This design was run with modified .lib files in place of the original ASAP7 PDK's. Gate delays, capacitances and power were changed (see the excerpt below), so these are not the results of the original ASAP7. The PDK's .lef, .gds and wire RC files are unchanged.

**config.mk**
```make
export PLATFORM = asap7
export DESIGN_NAME = multdiv_sequencer_flat
export DESIGN_NICKNAME = d
export VERILOG_FILES = /design/src/rtl/multdiv_sequencer_if.sv /design/src/rtl/multdiv_sequencer.sv /design/src/flat_wrapper.sv
export SDC_FILE = /design/constraint.sdc
export NUM_CORES = 1
export LEC_CHECK = 0
export ABC_AREA = 1
export BUFFER_PORTS_ARGS = -buffer_cell BUFx2_ASAP7_75t_R
export CAP_MARGIN = 25
export CORE_ASPECT_RATIO = 1.25
export CORE_MARGIN = 3
export CORE_UTILIZATION = 40
export CORNER = TC
export DETAILED_ROUTE_END_ITERATION = 8
export PLACE_DENSITY_LB_ADDON = 0.25
export SYNTH_ARGS = -nofsm -noshare
export SYNTH_HDL_FRONTEND = slang
export SYNTH_SLANG_ARGS = --single-unit
export TC_NLDM_LIB_FILES = /design/modified/asap7sc7p5t_AO_RVT_TT_nldm_211120.lib /design/modified/asap7sc7p5t_INVBUF_RVT_TT_nldm_220122.lib /design/modified/asap7sc7p5t_OA_RVT_TT_nldm_211120.lib /design/modified/asap7sc7p5t_SIMPLE_RVT_TT_nldm_211120.lib /design/modified/asap7sc7p5t_SEQ_RVT_TT_nldm_220123.lib
```
**constraint.sdc**
```tcl
# times in ps, capacitances in fF
create_clock -name clk -period 460 [get_ports clk]
set_input_delay 92 -clock clk [delete_from_list [all_inputs] [get_ports clk]]
set_output_delay 92 -clock clk [all_outputs]
set_load 2 [all_outputs]
```
**src/rtl/multdiv_sequencer_if.sv**
```systemverilog
// Handshake between the control unit and the Mult/Div sequencer.
// master = control unit side, slave = sequencer side.
interface multdiv_sequencer_if;
    logic        req;
    logic        op;
    logic [31:0] divisor;
    logic        mult_start;
    logic        div_start;
    logic        mult_div_sel;
    logic        hi_wr;
    logic        lo_wr;
    logic        busy;
    logic        done;
    logic        div_zero_exc;

    modport master (
        output req, op, divisor,
        input  mult_start, div_start, mult_div_sel, hi_wr, lo_wr, busy, done, div_zero_exc
    );

    modport slave (
        input  req, op, divisor,
        output mult_start, div_start, mult_div_sel, hi_wr, lo_wr, busy, done, div_zero_exc
    );
endinterface

```
**src/rtl/multdiv_sequencer.sv**
```systemverilog
// Sequences the shared Mult/Div units and the HI/LO write for the control unit:
// start pulse, fixed iteration wait, HI/LO write, then done or divide-by-zero exception.
module multdiv_sequencer #(
    parameter int MULT_CYCLES = 32,
    parameter int DIV_CYCLES  = 32,
    parameter int CNT_W       = 6
) (
    input  logic               clk,
    input  logic               reset,
    multdiv_sequencer_if.slave bus
);

    typedef enum logic [2:0] {
        S_IDLE,
        S_START,
        S_RUN,
        S_WRITE,
        S_DONE,
        S_EXC
    } state_t;

    localparam logic [CNT_W-1:0] MULT_LOAD = CNT_W'(MULT_CYCLES - 1);
    localparam logic [CNT_W-1:0] DIV_LOAD  = CNT_W'(DIV_CYCLES - 1);
    localparam logic [CNT_W-1:0] CNT_ONE   = CNT_W'(1);

    state_t           state_q, state_d;
    logic [CNT_W-1:0] cnt_q, cnt_d;
    logic             op_q, op_d;

    always_ff @(posedge clk) begin
        if (reset) begin
            state_q <= S_IDLE;
            cnt_q   <= '0;
            op_q    <= 1'b0;
        end else begin
            state_q <= state_d;
            cnt_q   <= cnt_d;
            op_q    <= op_d;
        end
    end

    always_comb begin
        state_d          = state_q;
        cnt_d            = cnt_q;
        op_d             = op_q;
        bus.mult_start   = 1'b0;
        bus.div_start    = 1'b0;
        bus.mult_div_sel = 1'b0;
        bus.hi_wr        = 1'b0;
        bus.lo_wr        = 1'b0;
        bus.busy         = 1'b0;
        bus.done         = 1'b0;
        bus.div_zero_exc = 1'b0;

        // A new request is taken on the edge that ends DONE or EXC as well as from
        // IDLE, so back-to-back operations need no idle cycle in between.
        if (state_q == S_IDLE || state_q == S_DONE || state_q == S_EXC) begin
            if (bus.req) begin
                op_d    = bus.op;
                state_d = (bus.op && bus.divisor == '0) ? S_EXC : S_START;
            end else begin
                state_d = S_IDLE;
            end
        end

        case (state_q)
            S_IDLE: begin
            end
            S_START: begin
                bus.busy         = 1'b1;
                bus.mult_start   = ~op_q;
                bus.div_start    = op_q;
                bus.mult_div_sel = op_q;
                cnt_d            = op_q ? DIV_LOAD : MULT_LOAD;
                state_d          = S_RUN;
            end
            S_RUN: begin
                bus.busy         = 1'b1;
                bus.mult_div_sel = op_q;
                if (cnt_q == '0) begin
                    state_d = S_WRITE;
                end else begin
                    cnt_d = cnt_q - CNT_ONE;
                end
            end
            S_WRITE: begin
                bus.busy         = 1'b1;
                bus.mult_div_sel = op_q;
                bus.hi_wr        = 1'b1;
                bus.lo_wr        = 1'b1;
                state_d          = S_DONE;
            end
            S_DONE: begin
                bus.busy         = 1'b1;
                bus.mult_div_sel = op_q;
                bus.done         = 1'b1;
            end
            S_EXC: begin
                bus.busy         = 1'b1;
                bus.div_zero_exc = 1'b1;
            end
            default: begin
                state_d = S_IDLE;
            end
        endcase
    end

endmodule

```
**src/flat_wrapper.sv**
```systemverilog
// flat-port wrapper written by rule: the top's interface ports become plain ports
module multdiv_sequencer_flat 
#(
    parameter int MULT_CYCLES = 32,
    parameter int DIV_CYCLES  = 32,
    parameter int CNT_W       = 6
)
  (clk, reset, bus_req, bus_op, bus_divisor, bus_mult_start, bus_div_start, bus_mult_div_sel, bus_hi_wr, bus_lo_wr, bus_busy, bus_done, bus_div_zero_exc);
  multdiv_sequencer_if bus_i ();
  input  logic clk;
  input  logic reset;
  input wire logic [$bits(bus_i.req)-1:0] bus_req;
  input wire logic [$bits(bus_i.op)-1:0] bus_op;
  input wire logic [$bits(bus_i.divisor)-1:0] bus_divisor;
  output wire logic [$bits(bus_i.mult_start)-1:0] bus_mult_start;
  output wire logic [$bits(bus_i.div_start)-1:0] bus_div_start;
  output wire logic [$bits(bus_i.mult_div_sel)-1:0] bus_mult_div_sel;
  output wire logic [$bits(bus_i.hi_wr)-1:0] bus_hi_wr;
  output wire logic [$bits(bus_i.lo_wr)-1:0] bus_lo_wr;
  output wire logic [$bits(bus_i.busy)-1:0] bus_busy;
  output wire logic [$bits(bus_i.done)-1:0] bus_done;
  output wire logic [$bits(bus_i.div_zero_exc)-1:0] bus_div_zero_exc;
  assign bus_i.req = bus_req;
  assign bus_i.op = bus_op;
  assign bus_i.divisor = bus_divisor;
  assign bus_mult_start = bus_i.mult_start;
  assign bus_div_start = bus_i.div_start;
  assign bus_mult_div_sel = bus_i.mult_div_sel;
  assign bus_hi_wr = bus_i.hi_wr;
  assign bus_lo_wr = bus_i.lo_wr;
  assign bus_busy = bus_i.busy;
  assign bus_done = bus_i.done;
  assign bus_div_zero_exc = bus_i.div_zero_exc;
  multdiv_sequencer #(.MULT_CYCLES(MULT_CYCLES), .DIV_CYCLES(DIV_CYCLES), .CNT_W(CNT_W)) u_core (.clk(clk), .reset(reset), .bus(bus_i));
endmodule
```
**asap7_excerpts/config.mk**
```make
# Some lines of asap7/config.mk
# A value set with ?= is a default, which the design's own settings replace.
export DONT_USE_CELLS          = *x1p*_ASAP7* *xp*_ASAP7*
export DONT_USE_CELLS          += SDF* ICG*
export IO_PLACER_H             ?= M4
export IO_PLACER_V             ?= M5
export MIN_ROUTING_LAYER       ?= M2
export MIN_CLK_ROUTING_LAYER   ?= M4
export MAX_ROUTING_LAYER       ?= M7
```
**asap7_excerpts/tech.lef**
```lef
# Some lines of asap7/lef/asap7_tech_1x_201209.lef
LAYER M2
  TYPE ROUTING ;
  DIRECTION HORIZONTAL ;
  WIDTH 0.018 ;
  PITCH 0.045 0.036 ;
END M2
LAYER M3
  TYPE ROUTING ;
  DIRECTION VERTICAL ;
  PITCH 0.036 ;
  WIDTH 0.018 ;
END M3
LAYER M4
  TYPE ROUTING ;
  DIRECTION HORIZONTAL ;
  PITCH 0.048 ;
  WIDTH 0.024 ;
END M4
LAYER M5
  TYPE ROUTING ;
  DIRECTION VERTICAL ;
  PITCH 0.048 ;
  WIDTH 0.024 ;
END M5
LAYER M6
  TYPE ROUTING ;
  DIRECTION HORIZONTAL ;
  PITCH 0.064 ;
  WIDTH 0.032 ;
END M6
LAYER M7
  TYPE ROUTING ;
  DIRECTION VERTICAL ;
  PITCH 0.064 ;
  WIDTH 0.032 ;
  TYPE ROUTING ;
  DIRECTION VERTICAL ;
END M7
# Some lines of asap7/lef/asap7sc7p5t_28_R_1x_220121a.lef
SITE asap7sc7p5t
  CLASS CORE ;
  SIZE 0.054 BY 0.270 ;
END asap7sc7p5t
```
**asap7_excerpts/setRC.tcl**
```tcl
# Some lines of asap7/setRC.tcl
# Resistance in kohm and capacitance in fF, per um of wire. Final timing uses extracted values instead.
set_layer_rc -layer M2 -resistance 4.62311E-02 -capacitance 1.84542E-01
set_layer_rc -layer M3 -resistance 3.63251E-02 -capacitance 1.53955E-01
set_layer_rc -layer M4 -resistance 2.03083E-02 -capacitance 1.89434E-01
set_layer_rc -layer M5 -resistance 1.93005E-02 -capacitance 1.71593E-01
set_layer_rc -layer M6 -resistance 1.18619E-02 -capacitance 1.76146E-01
set_layer_rc -layer M7 -resistance 1.25311E-02 -capacitance 1.47030E-01
set_wire_rc -signal -resistance 3.23151E-02 -capacitance 1.73323E-01
set_wire_rc -clock -resistance 5.13971E-02 -capacitance 1.44549E-01
```
**asap7_excerpts/modified/cells.lib**
```liberty
/* modified .lib (not the original values) */
/* Excerpt of the modified library that the flow read. It holds, for a selection of cell families,
   the type with the most instances after synthesis of run 1. It also covers part of the worst setup
   path after layout of run 1. Some of that path's arcs have their delay table, with only the index
   points near the path's slews and loads. Of an arc's conditions, only those that set its delay on
   the path are kept. The other tables are samples, cut to their first index points. Units and
   nominal conditions, the same in each file, are given once. Other cells, attributes and tables are
   omitted. */
/* /design/modified/asap7sc7p5t_AO_RVT_TT_nldm_211120.lib (modified) */
library (asap7sc7p5t_AO_RVT_TT_nldm_211120) {
  delay_model : table_lookup;
  capacitive_load_unit (1,ff);
  leakage_power_unit : "1pW";
  time_unit : "1ps";
  voltage_unit : "1V";
  input_threshold_pct_fall : 50;
  input_threshold_pct_rise : 50;
  nom_voltage : 0.7;
  output_threshold_pct_fall : 50;
  output_threshold_pct_rise : 50;
  slew_lower_threshold_pct_fall : 10;
  slew_lower_threshold_pct_rise : 10;
  slew_upper_threshold_pct_fall : 90;
  slew_upper_threshold_pct_rise : 90;
  lu_table_template (delay_template_7x7_x1) {
    variable_1 : input_net_transition;
    variable_2 : total_output_net_capacitance;
  }
  cell (AO21x1_ASAP7_75t_R) {
    area : 0.08748;
    pin (Y) {
      direction : output;
      function : "(A1 * A2) + (B)";
      max_capacitance : 46.08;
      timing () {
        related_pin : "B";
        timing_sense : positive_unate;
        timing_type : combinational;
        when : "(!A1 * A2)";
        cell_fall (delay_template_7x7_x1) {
          index_1 ("5, 10, 20");
          index_2 ("0.72, 1.44, 2.88");
          values ( \
            "18.729, 21.4751, 26.2151", \
            "19.8526, 22.5989, 27.3361", \
            "22.1557, 24.8837, 29.6287" \
          );
        }
      }
    }
    pin (A1) {
      direction : input;
      capacitance : 0.66167;
    }
    pin (A2) {
      direction : input;
      capacitance : 0.678324;
    }
    pin (B) {
      direction : input;
      capacitance : 0.679177;
    }
  }
  cell (AOI21x1_ASAP7_75t_R) {
    area : 0.11664;
    leakage_power () {
      value : 128.229;
    }
    pin (Y) {
      direction : output;
      function : "(!A1 * !B) + (!A2 * !B)";
      max_capacitance : 23.04;
    }
    pin (A1) {
      direction : input;
      capacitance : 1.3239;
    }
    pin (A2) {
      direction : input;
      capacitance : 1.14631;
    }
    pin (B) {
      direction : input;
      capacitance : 1.3499;
    }
  }
}
/* /design/modified/asap7sc7p5t_INVBUF_RVT_TT_nldm_220122.lib (modified) */
library (asap7sc7p5t_INVBUF_RVT_TT_nldm_211120) {
  lu_table_template (delay_template_7x7_x1) {
    variable_1 : input_net_transition;
    variable_2 : total_output_net_capacitance;
  }
  cell (BUFx2_ASAP7_75t_R) {
    area : 0.0729;
    pin (Y) {
      direction : output;
      function : "A";
      max_capacitance : 92.16;
      timing () {
        related_pin : "A";
        timing_sense : positive_unate;
        timing_type : combinational;
        cell_fall (delay_template_7x7_x1) {
          index_1 ("5, 10");
          index_2 ("1.44, 2.88, 5.76");
          values ( \
            "18.0996, 21.0873, 26.2449", \
            "19.7512, 22.7602, 27.9183" \
          );
        }
      }
    }
    pin (A) {
      direction : input;
      capacitance : 0.710591;
    }
  }
  cell (BUFx6f_ASAP7_75t_R) {
    area : 0.1458;
    leakage_power () {
      value : 450.199;
    }
    pin (Y) {
      direction : output;
      function : "A";
      max_capacitance : 184.32;
    }
    pin (A) {
      direction : input;
      capacitance : 1.59982;
    }
  }
  cell (INVx1_ASAP7_75t_R) {
    area : 0.04374;
    leakage_power () {
      value : 49.624;
    }
    pin (Y) {
      direction : output;
      function : "!A";
      max_capacitance : 46.08;
    }
    pin (A) {
      direction : input;
      capacitance : 0.731515;
    }
  }
  cell (INVx3_ASAP7_75t_R) {
    area : 0.0729;
    pin (Y) {
      direction : output;
      function : "!A";
      max_capacitance : 92.16;
      timing () {
        related_pin : "A";
        timing_sense : negative_unate;
        timing_type : combinational;
        cell_rise (delay_template_7x7_x1) {
          index_1 ("20, 40, 80, 160");
          index_2 ("1.44, 2.88, 5.76, 11.52");
          values ( \
            "10.1363, 13.1177, 17.7745, 25.6726", \
            "13.4899, 17.7658, 24.1326, 33.5932", \
            "18.1111, 24.0207, 32.7703, 45.9125", \
            "24.4198, 32.4144, 44.7206, 62.8856" \
          );
        }
      }
    }
    pin (A) {
      direction : input;
      capacitance : 2.08489;
    }
  }
}
/* /design/modified/asap7sc7p5t_OA_RVT_TT_nldm_211120.lib (modified) */
library (asap7sc7p5t_OA_RVT_TT_nldm_211120) {
  lu_table_template (delay_template_7x7_x1) {
    variable_1 : input_net_transition;
    variable_2 : total_output_net_capacitance;
  }
  cell (OA21x2_ASAP7_75t_R) {
    area : 0.10206;
    leakage_power () {
      value : 138.701;
    }
    pin (Y) {
      direction : output;
      function : "(A1 * B) + (A2 * B)";
      max_capacitance : 92.16;
      timing () {
        related_pin : "A1";
        timing_sense : positive_unate;
        timing_type : combinational;
        cell_fall (delay_template_7x7_x1) {
          index_1 ("10, 20, 40");
          index_2 ("1.44, 2.88");
          values ( \
            "24.6145, 28.0217", \
            "27.0876, 30.4908", \
            "31.594, 35.0209" \
          );
        }
      }
    }
    pin (A1) {
      direction : input;
      capacitance : 0.643433;
    }
    pin (A2) {
      direction : input;
      capacitance : 0.678474;
    }
    pin (B) {
      direction : input;
      capacitance : 0.664279;
    }
  }
}
/* /design/modified/asap7sc7p5t_SIMPLE_RVT_TT_nldm_211120.lib (modified) */
library (asap7sc7p5t_SIMPLE_RVT_TT_nldm_211120) {
  lu_table_template (delay_template_7x7_x1) {
    variable_1 : input_net_transition;
    variable_2 : total_output_net_capacitance;
  }
  power_lut_template (power_template_7x7_x1) {
    variable_1 : input_transition_time;
    variable_2 : total_output_net_capacitance;
  }
  cell (AND3x1_ASAP7_75t_R) {
    area : 0.08748;
    leakage_power () {
      value : 65.494;
    }
    pin (Y) {
      direction : output;
      function : "(A * B * C)";
      max_capacitance : 46.08;
      timing () {
        related_pin : "A";
        timing_sense : positive_unate;
        timing_type : combinational;
        cell_rise (delay_template_7x7_x1) {
          index_1 ("5, 10");
          index_2 ("0.72, 1.44, 2.88");
          values ( \
            "15.1132, 17.7231, 22.1864", \
            "16.0073, 18.6498, 23.0619" \
          );
        }
      }
    }
    pin (A) {
      direction : input;
      capacitance : 0.666423;
    }
    pin (B) {
      direction : input;
      capacitance : 0.624907;
    }
    pin (C) {
      direction : input;
      capacitance : 0.624088;
    }
  }
  cell (NAND2x1_ASAP7_75t_R) {
    area : 0.08748;
    leakage_power () {
      value : 84.849;
    }
    pin (Y) {
      direction : output;
      function : "(!A) + (!B)";
      max_capacitance : 46.08;
      timing () {
        related_pin : "A";
        timing_sense : negative_unate;
        timing_type : combinational;
        cell_rise (delay_template_7x7_x1) {
          index_1 ("5, 10, 20");
          index_2 ("0.72, 1.44");
          values ( \
            "7.1602, 9.2055", \
            "8.34382, 10.4563", \
            "10.868, 12.9406" \
          );
        }
      }
      internal_power () {
        related_pin : "B";
        rise_power (power_template_7x7_x1) {
          index_1 ("5, 10, 20");
          index_2 ("0.72, 1.44, 2.88");
          values ( \
            "0.170628, 0.177415, 0.182912", \
            "0.163915, 0.169233, 0.175384", \
            "0.157274, 0.161321, 0.16745" \
          );
        }
      }
    }
    pin (A) {
      direction : input;
      capacitance : 0.940674;
    }
    pin (B) {
      direction : input;
      capacitance : 0.940814;
    }
  }
  cell (NOR2x1_ASAP7_75t_R) {
    area : 0.08748;
    leakage_power () {
      value : 68.1121;
    }
    pin (Y) {
      direction : output;
      function : "(!A * !B)";
      max_capacitance : 46.08;
      timing () {
        related_pin : "B";
        timing_sense : negative_unate;
        timing_type : combinational;
        cell_fall (delay_template_7x7_x1) {
          index_1 ("10, 20, 40");
          index_2 ("0.72, 1.44, 2.88");
          values ( \
            "5.98019, 7.61752, 10.8536", \
            "7.71019, 9.79051, 13.1122", \
            "10.0837, 12.9191, 17.2948" \
          );
        }
      }
      internal_power () {
        related_pin : "B";
        rise_power (power_template_7x7_x1) {
          index_1 ("5, 10");
          index_2 ("0.72, 1.44");
          values ( \
            "0.148253, 0.151158", \
            "0.143552, 0.148023" \
          );
        }
      }
    }
    pin (A) {
      direction : input;
      capacitance : 0.971319;
    }
    pin (B) {
      direction : input;
      capacitance : 0.986665;
    }
  }
}
/* /design/modified/asap7sc7p5t_SEQ_RVT_TT_nldm_220123.lib (modified) */
library (asap7sc7p5t_SEQ_RVT_TT_nldm_220123) {
  lu_table_template (delay_template_7x7) {
    variable_1 : input_net_transition;
    variable_2 : total_output_net_capacitance;
  }
  power_lut_template (passive_power_template_7x1) {
    variable_1 : input_transition_time;
  }
  cell (DFFHQNx1_ASAP7_75t_R) {
    area : 0.2916;
    leakage_power () {
      value : 128.653;
    }
    pin (QN) {
      direction : output;
      function : "IQN";
      max_capacitance : 46.08;
      timing () {
        related_pin : "CLK";
        timing_sense : non_unate;
        timing_type : rising_edge;
        cell_fall (delay_template_7x7) {
          index_1 ("10, 20");
          index_2 ("5.76, 11.52");
          values ( \
            "61.4122, 78.7385", \
            "64.1626, 81.495" \
          );
        }
      }
    }
    pin (CLK) {
      direction : input;
      capacitance : 0.441504;
      internal_power () {
        when : "(!D * !QN)";
        fall_power (passive_power_template_7x1) {
          index_1 ("5, 10, 20");
          values ( \
            "0.344302, 0.342243, 0.338704" \
          );
        }
      }
    }
    pin (D) {
      direction : input;
      capacitance : 0.519704;
    }
    ff (IQN,IQNN) {
      clocked_on : "CLK";
      next_state : "!D";
    }
  }
}
```
(results with the modified .lib)
# Use of the excerpt's cells after synthesis of run 1

Instances and area:

| library cell                  | number | total area (µm²) |
|---|---|---|
| NOR2x1                        | 30     | 2.624 |
| NAND2x1                       | 14     | 1.225 |
| DFFHQNx1                      | 10     | 2.916 |
| INVx1                         | 8      | 0.350 |
| AND3x1                        | 6      | 0.525 |
| AOI21x1                       | 4      | 0.467 |
| OA21x2                        | 4      | 0.408 |
| AO21x1                        | 3      | 0.262 |
| BUFx6f                        | 1      | 0.146 |
| BUFx2                         | 1      | 0.073 |
| INVx3                         | 1      | 0.073 |
| types not in the excerpt (10) | 24     | 3.237 |
| total                         | 106    | 12.306 |

# Worst setup path after layout of run 1, arc by arc

Loads are pin plus wire capacitance. Wire resistance can move a delay away from a plain table lookup.

Kind: flip-flop to output port
Launch clock arrival: 39.9 ps

Arcs:

| library cell | arc     | transitions | input wire delay (ps) | input transition (ps) | load capacitance (fF) | cell delay (ps) |
|---|---|---|---|---|---|---|
| DFFHQNx1     | CLK->QN | rise->fall  | 0.0                   | 19.2                  | 7.76                  | 69.7 |
| INVx3        | A->Y    | fall->rise  | 0.4                   | 57.6                  | 3.19                  | 21.2 |
| NOR2x1       | B->Y    | rise->fall  | 0.2                   | 24.5                  | 1.80                  | 11.3 |
| AO21x1       | B->Y    | fall->fall  | 0.1                   | 17.6                  | 1.50                  | 24.5 |
| OA21x2       | A1->Y   | fall->fall  | 0.1                   | 14.6                  | 0.77                  | 24.2 |
| BUFx2        | A->Y    | fall->fall  | 0.1                   | 8.8                   | 2.39                  | 21.2 |

Arrival: 213.2 ps
Data required time: 368.0 ps
Path slack: 154.8 ps

(results with the modified .lib)
==> impl_metrics.ini, run 1 <==
[status]
status = completed

[clocking]
cts_buffers = 3
postCtsSetupBuffers = 0
cts_tree = done
clock_path_buffers = 2
clk_pin_slew_ps = 19
clkLatencyLatePin_ps = 40
clock_sinks = 10
cts_hold_buffers = 0
cts.repair.resized = 0
cts_root_buffer = BUFx2
htree_levels = 1

[route]
first_pass_iters = 2
via_per_inst = 4.954
antenna_left = 0
drt_wl_total_um = 311
drc_errors = 0
drt-initial-drc-count = 3
post_drt_wl_per_cell_um = 1.595
vias = 966

[sta]
slew_headroom_pct = 72.39
worst_pin_slew_ps = 88.35
clock_skew_ps = 2.354
rsz0062_at_grt = false
drv_slew = 0
tns_ps = 0
min_period_ps = 305.2
timing.fmax_ghz = 3.277
hold_viol = 0
finalSetupViolations = 0
finalCritPeriodShare_pct = 66.35

[setup_path]
path_buf_inv = 2
path_cells = INVx3, NOR2x1, AO21x1, OA21x2, BUFx2
worst-path-max-fanout = 6
crit_arrival_ps = 213
crit_required_ps = 368
worst-setup-path-type = register to output port
cp_top_family = flip-flops
slowest_stage = DFFHQNx1
slowest_delay_ps = 70
start_kind = register
crit_path_end_kind = output port

[logic_synthesis]
syn_avg_cell_area_um2 = 0.1161
ys_types = 21
syn_nets = 142
netlist_instances = 106
ys_seq_elements = 10
syn_area_um2 = 12.31
ys_seq_area_share_pct = 23.70
ys_warn_count = 1

[placed_design]
routabilityCongestion = 0.4812
port_buffers = 43
post-place-cells = 191
place.detailed.hpwl_um = 294.7

[floorplanning]
core_area_um2 = 29.19
fp.dieW_um = 10.96
pin_count = 44
fp.dieH_um = 12.20
dieArea_um2 = 133.7
rows = 22
start_util_pct = 42.16

[global_routing]
grt_usage_pct = 2.935
overflow = 0
grt_pass1_vias = 1028
grt_max_degree = 10
grt_pass1_wl_um = 489

[cells_and_area]
drive_above_1_share_pct = 43.71
layout_common_cells = 46 x BUFx2, 30 x NOR2x1, 14 x NAND2x1
antennaDiodeCount = 0
layout.cells.non_filler = 195
final_common_cell = BUFx2
layout.nets = 188
areaGrowthSynthToFinish_pct = 36.84

[power_and_ir_drop]
power_density_nw_per_um2 = 4210
vdd_ir_drop_max_mv = 2.430
p_leak_uw = 0.01130

[job]
drv_cap = 0

[min_path]
holdCritPathClass = register to register
registers in the layout, summed over array words and instances (netlist names):
| register | count |
|---|---|
| u_core.state_q | 3 |
| u_core.op_q | 1 |
| u_core.cnt_q | 6 |
worst register-to-register path: stages (launching register included):
cell and delay (ps):
DFFHQNx1 81, INVx5 19, NAND3x2 22, NOR2x2 11, NAND2x2 12, NAND2x2 13, NOR2x2 9, NOR2x2 7
NOR2x2 5
synth_stat cells:
| master | instances | area share [%] |
|---|---|---|
| BUFx2 | 1 | 0.59 |
| AOI21x1 | 4 | 3.8 |
| BUFx6f | 1 | 1.2 |
| DFFHQNx1 | 10 | 24 |
| INVx5 | 1 | 0.83 |
| INVx3 | 1 | 0.59 |
| NAND3x1 | 3 | 3.9 |
| INVx1 | 8 | 2.8 |
| AND4x1 | 1 | 0.83 |
| AO21x1 | 3 | 2.1 |
| NAND3x2 | 1 | 2.4 |
| NOR2x1 | 30 | 21 |
| OA21x2 | 4 | 3.3 |
| NAND2x2 | 3 | 3.6 |
| OAI21x1 | 3 | 2.8 |
| AND2x2 | 4 | 2.8 |
| NOR3x1 | 3 | 3.9 |
| NAND2x1 | 14 | 10 |
| INVx2 | 1 | 0.47 |
| NOR2x2 | 4 | 4.7 |
| AND3x1 | 6 | 4.3 |
power by group:
group / internal, uW / switching [uW]
Sequential: 18.3 / 5.19
Clock: 6.07 / 9.07
Combinational: 10.6 / 21.6
metrics by stage:
stage	util [%]	worst slack, ps	area [um^2]	hold WS [ps]	total power, uW
after floorplan	-	223.7	12.31	44.55	49.66
after global placement	56.54	202.0	16.50	45.78	56.28
after detailed placement	56.54	199.5	16.50	46.08	56.71
after CTS	57.69	153.8	16.84	45.93	71.62
after global routing	57.69	145.9	16.84	47.41	74.72
final	57.69	154.8	16.84	45.59	70.89
path summary, 6_finish.rpt:
| path | startpoint | to | slack [ps] | cells past startpoint |
|---|---|---|---|---|
| worst min-delay path | u_core.cnt_q[3] | u_core.cnt_q[3] | 46 | 1 |
| worst max-delay path | u_core.state_q[2] | bus_mult_div_sel | 155 | 5 |
| worst min register to register | u_core.cnt_q[3] | u_core.cnt_q[3] | 46 | 1 |
| worst max register to register | u_core.state_q[1] | u_core.cnt_q[4] | 270 | 8 |
cells by family after synthesis:
kind of cell / Yosys count / share of synthesized area (%)
buffers and inverters: 13 / 6.517
AOI/OAI and AO/OA: 14 / 12.09
DFF: 10 / 23.70
and+or+nand+nor: 69 / 57.70
area by class of cell:
cell class / count / area [um^2]
multi-input cells: 83 / 8.588
fillers: 170 / 12.35
clock buffers: 4 / 0.3353
inverters: 11 / 0.5832
well taps: 44 / 1.283
flip-flops and latches: 10 / 2.916
repair buffers: 43 / 3.135
routing by layer:
metal | up-vias | wire (um) | global-route usage (%)
M1 | 422 | - | -
M2 | 475 | 71 | 3.403
M3 | 52 | 117 | 4.873
M4 | 17 | 92 | 4.562
M5 | 0 | 30 | 2.122
M6 | 0 | 0 | 0
M7 | - | 0 | 0
(Power assumes the default switching activity.)
==> inputs of run 2 (changes only) <==
- clock period: 460 -> 250 ps (I/O delays scaled with it)
(results with the modified .lib)
==> impl_metrics.ini, run 2 (synthesis results as in run 1) <==
[cells_and_area]
regMostFlops = u_core.cnt_q
largestRegisters = u_core.cnt_q: 6 flops, u_core.state_q: 3 flops, u_core.op_q: 1 flops
n_fill_cell = 180
largest_reg_flops = 6
final_util_pct = 59.19
final_common_cell = BUFx2
layout_common_cells = 44 x BUFx2, 30 x NOR2x1, 14 x NAND2x1
antennaDiodeCount = 0
layout.nets = 192
drive_above_1_share_pct = 45.16
areaGrowthSynthToFinish_pct = 40.40

[sta]
min_period_ps = 244.7
finalCritPeriodShare_pct = 97.87
fin_hold_ws_ps = 22.89
tns_ps = 0
hold_viol = 0
worst_pin_slew_ps = 70.99
finalSetupViolations = 0
setup_ws_ps = 5.316
slew_headroom_pct = 77.81
rsz0062_at_grt = true
drv_slew = 0
timing.fmax_ghz = 4.087
clock_skew_ps = 2.581

[placed_design]
port_buffers = 43
routabilityCongestion = 0.4827
place.detailed.hpwl_um = 308.2
pre_cts_slack_ps = 46.96

[setup_path]
crit_arrival_ps = 195
crit_path_end_kind = output port
start_kind = register
worst-path-max-fanout = 5
crit_required_ps = 200
worstReg2RegStart = u_core.state_q[2]
worst-setup-path-type = register to output port
cp-startpoint = u_core.state_q[1]

[clocking]
cts_hold_buffers = 0
cts_buffers = 3
clkLatencyLatePin_ps = 41
htree_levels = 1
cts_root_buffer = BUFx2
clock_path_buffers = 2
cts_tree = done
clock_sinks = 10
clk_pin_slew_ps = 20

[job]
drv_cap = 0

[power_and_ir_drop]
cellInternalPower_uw = 65.54
vdd_ir_drop_max_mv = 4.919
p_sw_share_pct = 51.10
p_sw_uw = 68.50
pwr-share-clk_pct = 21.6
p_comb_share_pct = 47.0
seq_power_share_pct = 31.4
power_uw = 134.1
p_leak_uw = 0.01240
power_density_nw_per_um2 = 7759

[route]
via_per_inst = 5.025
first_pass_iters = 2
vias = 1000
antenna_left = 0
drt-initial-drc-count = 3
drc_errors = 0
drt_wl_total_um = 336
post_drt_wl_per_cell_um = 1.688

[min_path]
worstHoldStart = reset
holdCritPathClass = input pin to register

[floorplanning]
dieArea_um2 = 133.7
core_area_um2 = 29.19
rows = 22
pin_count = 44
fp.dieH_um = 12.20
start_util_pct = 42.16
fp.dieW_um = 10.96

[status]
status = completed

[global_routing]
grt_max_degree = 7
grt_pass1_wl_um = 507
grt_usage_pct = 3.118
overflow = 0
grt_pass1_vias = 1085
==> run 2: changes by cell type in the layout (fill, tap and decap cells not counted) <==
cell and change:
BUFx3 +5, BUFx2 -2, BUFx6f +1
==> run 2: metrics by stage <==
stage	area, um^2	std cells
2_1_floorplan	12.31	106
3_3_place_gp	16.68	193
3_5_place_dp	16.68	193
4_1_cts	17.16	198
5_1_grt	17.28	199
6_report	17.28	199
==> run 2: power groups by stage <==
stage               Combinational [uW]  Clock (uW)  Sequential, uW
CTS                               63.4        29.3            42.2
global route                      66.8        32.3            42.5
global placement                  61.0           0            43.0
detailed placement                62.2           0            43.3
floorplan                         49.2           0            42.1
finish                            63.0        29.0            42.1
==> run 2: routing by layer <==
layer	wire length (um)	vias to the layer above	track usage (%)
M1	-	430	-
M6	0	0	0
M2	66	490	2.849
M7	0	-	0
M5	33	0	2.630
M3	140	60	5.588
M4	96	20	4.826
==> run 2: worst paths after layout <==
check                     end  slack (ps)  cells after the start
min           u_core.cnt_q[4]          23                      2
max          bus_mult_div_sel           5                      4
max reg2reg   u_core.cnt_q[4]          57                      9
min reg2reg   u_core.cnt_q[3]          47                      1
==> run 2: critical path: stages (launching register included) <==
cell and delay (ps):
DFFHQNx1 60, BUFx3 31, AND3x1 21, OA21x2 22, BUFx3 18
==> run 2: final cells by class <==
type,instances,area (um^2),share of cell area [%]
timing repair buffer,47,3.572,20.68
clock buffer,4,0.3353,1.941
sequential,10,2.916,16.88
inverter,11,0.5832,3.376
tap,44,1.283,7.426
multi-input combinational,83,8.588,49.70
==> run 2: what timing repair did <==
item	4_1_cts	5_1_grt
cloned	0	0
setup buffers	1	1
pin swaps	0	1
resized for setup	0	2
endpoints found under the setup margin	1	2
endpoints found under the hold margin	0	0
==> inputs of run 3 (changes only) <==
- CTS_BUF_LIST: unset -> BUFx2_ASAP7_75t_R
- SLEW_MARGIN: unset -> 20
(results with the modified .lib)
==> impl_metrics.ini, run 3 (synthesis results as in run 1) <==
[cells_and_area]
n_fill_cell = 182
antennaDiodeCount = 0
largest_reg_flops = 6
drive_above_1_share_pct = 45.16
layout.cells.non_filler = 199
regMostFlops = u_core.cnt_q
layout_common_cells = 45 x BUFx2, 30 x NOR2x1, 14 x NAND2x1
seq_area_um2 = 2.931
final_common_cell = BUFx2
finalInstanceArea_um2 = 17.20
areaGrowthSynthToFinish_pct = 39.80
layout.nets = 192
multi_input_area_um2 = 8.588
largestRegisters = u_core.cnt_q: 6 flops, u_core.state_q: 3 flops, u_core.op_q: 1 flops

[placed_design]
routabilityCongestion = 0.4827
dpl_cell_area_um2 = 16.68
port_buffers = 43
post-place-cells = 193
place.detailed.hpwl_um = 308.2

[clocking]
cts_buffers = 3
cts_root_buffer = BUFx2
clkLatencyLatePin_ps = 41
cts_tree = done
clock_sinks = 10
clock_path_buffers = 2
htree_levels = 1
clk_pin_slew_ps = 19

[power_and_ir_drop]
power_density_nw_per_um2 = 7525
p_leak_uw = 0.01224
vdd_ir_drop_max_mv = 4.908

[route]
drt_wl_total_um = 335
vias = 999
drc_errors = 0
post_drt_wl_per_cell_um = 1.683
first_pass_iters = 2
via_per_inst = 5.020
antenna_left = 0
drt-initial-drc-count = 3

[global_routing]
grt_pass1_wl_um = 505
grt_usage_pct = 3.067
grt_pass1_vias = 1084
overflow = 0
grt_max_degree = 7

[setup_path]
start_kind = register
crit_path_end_kind = output port
worst-path-max-fanout = 5
crit_arrival_ps = 194
crit_required_ps = 200
worst-setup-path-type = register to output port

[floorplanning]
fp.dieH_um = 12.20
core_area_um2 = 29.19
fp.dieW_um = 10.96
pin_count = 44
rows = 22
start_util_pct = 42.16
dieArea_um2 = 133.7

[status]
status = completed

[sta]
worst_pin_slew_ps = 70.97
drv_slew = 0
slew_headroom_pct = 77.82
min_period_ps = 244.5
finalSetupViolations = 0
hold_viol = 0
timing.fmax_ghz = 4.090
clock_skew_ps = 2.967
finalCritPeriodShare_pct = 97.79

[min_path]
holdCritPathClass = input pin to register

[job]
drv_cap = 0
==> run 3: path summary, 6_finish.rpt <==
path	startpoint	to	slack (ps)	depth (start not counted)
worst max-delay path	u_core.state_q[1]	bus_mult_div_sel	6	4
worst min-delay path	reset	u_core.cnt_q[4]	24	2
worst max register to register	u_core.state_q[2]	u_core.cnt_q[4]	56	9
worst min register to register	u_core.cnt_q[3]	u_core.cnt_q[3]	47	1
==> run 3: through the flow <==
stage / setup TNS (ps) / hold WS [ps] / power (uW) / worst slack [ps] / util (%)
3_3_place_gp: 0 / 45.68 / 104.0 / 48.59 / 57.14
5_1_grt: -0.2208 / 21.05 / 136.4 / -0.2208 / 58.94
3_5_place_dp: 0 / 47.87 / 105.5 / 46.96 / 57.14
6_report: 0 / 23.72 / 129.5 / 5.528 / 58.94
2_1_floorplan: 0 / 44.55 / 91.37 / 55.72 / -
4_1_cts: 0 / 23.50 / 130.1 / 4.015 / 58.54
==> run 3: worst max-delay path: stages (launching register included) <==
cell	delay, ps
DFFHQNx1	60
BUFx3	31
AND3x1	22
OA21x2	22
BUFx3	19
==> run 3: per-layer routing <==
metal	routed length [um]	track usage, %
M4	96	4.826
M6	0	0
M3	140	5.565
M7	0	0
M2	67	2.849
M5	31	2.361
==> run 3: cell type report <==
cell class | instances | share of cell area, %
clock buffers | 3 | 1.271
clock inverters | 1 | 0.2542
inverters | 11 | 3.390
multi-input cells | 83 | 49.92
flip-flops and latches | 10 | 17.03
well taps | 44 | 7.458
repair buffers | 47 | 20.68
==> run 3: repair_timing <==
action,in CTS,in global routing
resized for setup,0,2
hold endpoints to repair,0,0
hold buffers,0,0
endpoints found under the setup margin,1,1
pin swaps,0,0
setup buffers,1,1
==> run 3: report_power, final <==
| group | total [uW] | leakage (uW) | internal, uW | switching (uW) |
|---|---|---|---|---|
| clock | 24.5 | 0.000250 | 7.09 | 17.4 |
| sequential | 42.2 | 0.00128 | 33.8 | 8.40 |
| combinational | 62.8 | 0.0107 | 20.5 | 42.2 |
| total | 129 | 0.0122 | 61.4 | 68.1 |
